## src/rtl/msx_bus_arbiter.sv

```systemverilog
// Purpose : round-robin owner selection for the shared MSX system bus, Z80 CPU is requester 0,
//           with a turnaround gap between owners and WAIT_n generation for a stalled CPU.
// Latency : req -> gnt 1 cycle from IDLE; release -> next grant 1 + TURNAROUND + 1 cycles.
// Backpressure: requesters hold req until granted and done; CPU is stalled via wait_n while waiting.
//
// Ports:
//   clk, rst_n        clock (rising edge) and asynchronous active-low reset
//   req[REQ_N]        per-master bus request, held until granted and done
//   done[REQ_N]       1-cycle release pulse, only the current owner's bit is honoured
//   gnt[REQ_N]        registered one-hot grant
//   owner             index of current / last owner
//   busy              high while any grant is high
//   wait_n            Z80 WAIT_n, low while req[0] is up and gnt[0] is not
//   timeout_err       1-cycle pulse on a forced release
//
// Optional feature: define ARB_TIMEOUT_EN to force release after TIMEOUT owned cycles.
// Without it timeout_err is tied low and an owner may hold the bus indefinitely.

module msx_bus_arbiter #(
    parameter int REQ_N      = 3,
    parameter int TURNAROUND = 1,
    parameter int TIMEOUT    = 255
) (
    input  logic                     clk,
    input  logic                     rst_n,
    input  logic [REQ_N-1:0]         req,
    input  logic [REQ_N-1:0]         done,
    output logic [REQ_N-1:0]         gnt,
    output logic [$clog2(REQ_N)-1:0] owner,
    output logic                     busy,
    output logic                     wait_n,
    output logic                     timeout_err
);

    localparam int OW = $clog2(REQ_N);

    localparam logic [1:0] ST_IDLE = 2'd0;
    localparam logic [1:0] ST_OWN  = 2'd1;
    localparam logic [1:0] ST_TURN = 2'd2;

    logic [1:0]    state;
    logic [OW-1:0] ptr;
    logic [3:0]    turn_cnt;

    logic [OW-1:0] sel;
    logic          sel_vld;
    int            idx;

    logic          nat_release;
    logic          force_release;
    logic          release_now;
    logic [OW-1:0] next_ptr;

    // Round-robin pick: walk from the highest offset down so the last hit,
    // i.e. the requester closest to ptr, wins.
    always_comb begin
        sel     = '0;
        sel_vld = 1'b0;
        idx     = 0;
        for (int k = REQ_N - 1; k >= 0; k--) begin
            idx = int'(ptr) + k;
            if (idx >= REQ_N) begin
                idx = idx - REQ_N;
            end
            if (req[idx[OW-1:0]]) begin
                sel     = idx[OW-1:0];
                sel_vld = 1'b1;
            end
        end
    end

    // A done pulse and a dropped request in the same cycle are one release.
    assign nat_release = done[owner] | ~req[owner];
    assign release_now = (state == ST_OWN) & (nat_release | force_release);
    assign next_ptr    = (owner == OW'(REQ_N - 1)) ? '0 : owner + 1'b1;

`ifdef ARB_TIMEOUT_EN
    logic [7:0] hold_cnt;

    // hold_cnt equals the number of OWN cycles already completed, so the
    // release is forced during the TIMEOUT-th owned cycle.
    assign force_release = (state == ST_OWN) & (hold_cnt == 8'(TIMEOUT - 1));

    always_ff @(posedge clk or negedge rst_n) begin
        if (!rst_n) begin
            hold_cnt    <= '0;
            timeout_err <= 1'b0;
        end else begin
            timeout_err <= (state == ST_OWN) & force_release & ~nat_release;
            if (state == ST_IDLE) begin
                hold_cnt <= '0;
            end else if (state == ST_OWN) begin
                hold_cnt <= hold_cnt + 8'd1;
            end
        end
    end
`else
    assign force_release = 1'b0;
    assign timeout_err   = 1'b0;
`endif

    always_ff @(posedge clk or negedge rst_n) begin
        if (!rst_n) begin
            state    <= ST_IDLE;
            ptr      <= '0;
            turn_cnt <= '0;
            gnt      <= '0;
            owner    <= '0;
            busy     <= 1'b0;
        end else begin
            case (state)
                ST_IDLE: begin
                    if (sel_vld) begin
                        gnt   <= {{(REQ_N-1){1'b0}}, 1'b1} << sel;
                        owner <= sel;
                        busy  <= 1'b1;
                        state <= ST_OWN;
                    end
                end
                ST_OWN: begin
                    if (release_now) begin
                        gnt      <= '0;
                        busy     <= 1'b0;
                        ptr      <= next_ptr;
                        turn_cnt <= 4'(TURNAROUND - 1);
                        state    <= ST_TURN;
                    end
                end
                ST_TURN: begin
                    if (turn_cnt == 4'd0) begin
                        state <= ST_IDLE;
                    end else begin
                        turn_cnt <= turn_cnt - 4'd1;
                    end
                end
                default: begin
                    state <= ST_IDLE;
                end
            endcase
        end
    end

    // Combinational so the CPU is stalled in the very cycle it requests;
    // held inactive during reset.
    assign wait_n = rst_n ? ~(req[0] & ~gnt[0]) : 1'b1;

endmodule
```

## config.mk

```make
export PLATFORM = ihp-sg13g2
export DESIGN_NAME = msx_bus_arbiter
export DESIGN_NICKNAME = d
export VERILOG_FILES = /design/src/rtl/msx_bus_arbiter.sv
export SDC_FILE = /design/constraint.sdc
export NUM_CORES = 1
export LEC_CHECK = 0
export BUFFER_PORTS_ARGS = -buffer_cell sg13g2_buf_2
export CELL_PAD_IN_SITES_DETAIL_PLACEMENT = 1
export CELL_PAD_IN_SITES_GLOBAL_PLACEMENT = 2
export CORE_AREA = 18 18 81 84
export CTS_BUF_LIST = sg13g2_buf_8
export DETAILED_ROUTE_END_ITERATION = 6
export DIE_AREA = 0 0 99 102
export PLACE_DENSITY = 0.86
export SLEW_MARGIN = 20
export SYNTH_ARGS = -nofsm -noshare
export SYNTH_HDL_FRONTEND = slang
export SYNTH_SLANG_ARGS = --single-unit
```

## constraint.sdc

```tcl
create_clock -name clk -period 1.4 [get_ports clk]
set_input_delay 0.07 -clock clk [delete_from_list [all_inputs] [get_ports clk]]
set_output_delay 0.07 -clock clk [all_outputs]
set_load 0.03 [all_outputs]
```

==> results.cfg <==
[outcome]
status = finished, final reports clean

[detailed_routing]
drtIter0Drc = 33
drt-total-wl_um = 2640
wire_per_inst_um = 26.9
drc_errors = 0
via_per_inst = 6.10
ant_nets = 0
vias = 598
dr.pass1.iters = 4

[worst_setup_path]
end_kind = register
cp_data_arrival_time_ns = 1.10
cp-start-kind = register
crit_start = owner[1]
crit_fanout = 8
cp.required_ns = 1.42
r2r-start = owner[1]
crit_type = reg2reg

[logic_synthesis]
seq_area_frac_synth_pct = 52.1
synth-warning-count = 1
syn_area_per_cell_sq_um = 16.3
synthTopCellsByArea = dfrbpq_1 (52%), o21ai_1 (6.9%), a21oi_1 (4.8%)
syn_inst = 81
synth-main-ff-cell = dfrbpq_1
netlist_area_sq_um = 1320
synth_nets = 89
synth_top_cell_area_share_pct = 52.1
synth-seq-cells = 14
yosys.cell_types.count = 23
yosys.area.top_type = dfrbpq_1

[clock_network]
cts_sinks = 14
cts_htree_levels = 1
clk_latency_ns = 0.13
cts_resized = 0
cts_tree = done
clock_path_buffers = 2
clk_pin_slew_worst_paths_ns = 0.03
cts_root_buffer = buf_8
cts_buffers = 3
postCtsSetupBuffers = 0
cts_hold_buf = 0

[sta]
rsz0062_at_grt = false
drv_fanout = 0
tightest_slew_ns = 0.237
fin_tns_setup_ns = 0
slew_headroom_pct = 90.5
hold_ws_ns = 0.189
setup_viol = 0
finalCritPeriodShare_pct = 77.5
fmax_mhz = 922
clock_skew_ns = 0.00143
hold_viol = 0
fin_crit_ns = 1.08
finalMaxSlewViolations = 0

[pwr]
swShare_pct = 28.3
intPower_mw = 1.06
ir_drop_uv = 5310
p_leak_nw = 155
switchingPower_uw = 421
clkPwrFrac_pct = 17.0
pwr-share-seq_pct = 52.2
power_density_nw_per_um2 = 991
pwr-share-comb_pct = 30.8

[finish]
final.fill_count = 299
seqCellArea_sq_um = 686
antennaDiodeCount = 0
multi_input_area_sq_um = 561
final_nets = 108
drive_gt1_share_pct = 20.4
area_growth_pct = 13.8

[global_routing]
grt_max_degree = 9
grt_overflow = 0
grt_pass1_wl_um = 4390
antenna_found_initial = 0
grt_pass1_vias = 681
track_usage_pct = 4.08

[floorplan]
io_pins = 16
floorplan.initialDensity_pct = 32.9
chipHeight_um = 102
die-area_sq_um = 10100
core_area_sq_um = 4010
fp-row-count = 17
die_w_um = 99
n_tap_cell = 0

[place]
io_buffer_count = 14
gp_congestion = 0.449
dpl.hpwl_um = 1980

[flow_run]
maxCapViolations = 0

[hold_path]
hp-class = in2async
## state kept, by name, indices dropped and copies added, names as in the netlist
name and count:
turn_cnt 4, gnt 3, owner 2, busy 1
ptr 2, state 2
## per-stage QoR
step	cell area (sq um)	power (mW)	instances	utilization, %	worst slack, ns
4_1_cts	1500	1.50	98	37.4	0.313
6_report	1500	1.49	98	37.4	0.316
3_3_place_gp	1430	1.22	95	35.6	0.348
3_5_place_dp	1430	1.23	95	35.6	0.322
2_1_floorplan	1320	1.11	81	-	0.443
5_1_grt	1500	1.57	98	37.4	0.247
## kinds of logic after synthesis
group | count (synthesis) | share of synthesized area [%]
DFF | 14 | 52.1
buffers and inverters | 8 | 4.82
AOI/OAI and AO/OA | 18 | 12.5
other | 1 | 0.551
and+or+nand+nor | 37 | 25.9
muxes | 3 | 4.13
## cell usage after synthesis, types with 2 or more instances
master / n
nand2b_1: 6
nor2_1: 6
nor3_1: 5
dfrbpq_1: 14
mux2_1: 3
a21oi_1: 7
nor2b_2: 2
and2_1: 3
nand2_1: 3
nor2b_1: 4
nand3_1: 2
o21ai_1: 10
inv_1: 6
## placed cells by master (no fill, tap or decap), types with 2 or more instances in the layout
master	instances
dfrbpq_1	14
buf_2	14
o21ai_1	10
a21oi_1	7
inv_1	6
nor2_1	6
nand2b_1	6
nor3_1	5
nor2b_1	4
and2_1	3
nand2_1	3
mux2_1	3
buf_8	3
nand3_1	2
nor2b_2	2
buf_1	2
## area by class of cell
class                   count  share of cell area (%)
multi-input cells          58                    37.4
flip-flops and latches     14                    45.8
tie cells                   1                   0.484
clock buffers               3                    4.72
inverters                   6                    2.18
repair buffers             16                    9.44
## routing by layer
metal	wire, um	vias up	track usage (%)
Metal2	1570	278	10.8
Metal5	0	-	0
Metal4	0	0	0
Metal3	1070	0	5.98
Metal1	-	320	-
## final timing paths
path,slack [ns],cells past startpoint,to
setup / recovery,0.32,5,state[1]
hold / removal,0.19,1,gnt[0]
setup reg to reg,0.32,5,state[1]
hold reg to reg,0.30,2,gnt[2]
max in group asynchronous,0.90,2,gnt[2]
min in group clk,0.20,3,owner[0]
## power by group through the flow
stage | Sequential, mW | Clock (mW) | Combinational (mW)
finish | 0.775 | 0.253 | 0.457
global placement | 0.774 | 0 | 0.446
CTS | 0.776 | 0.260 | 0.462
global route | 0.788 | 0.277 | 0.506
detailed placement | 0.780 | 0 | 0.455
floorplan | 0.826 | 0 | 0.287
## critical path: stages (launching register included)
cell,delay (ns)
dfrbpq_1,0.22
and2_1,0.10
a22oi_1,0.15
and2_1,0.17
buf_1,0.19
or2_2,0.14
Note: power is estimated with default switching activity, not from simulation.
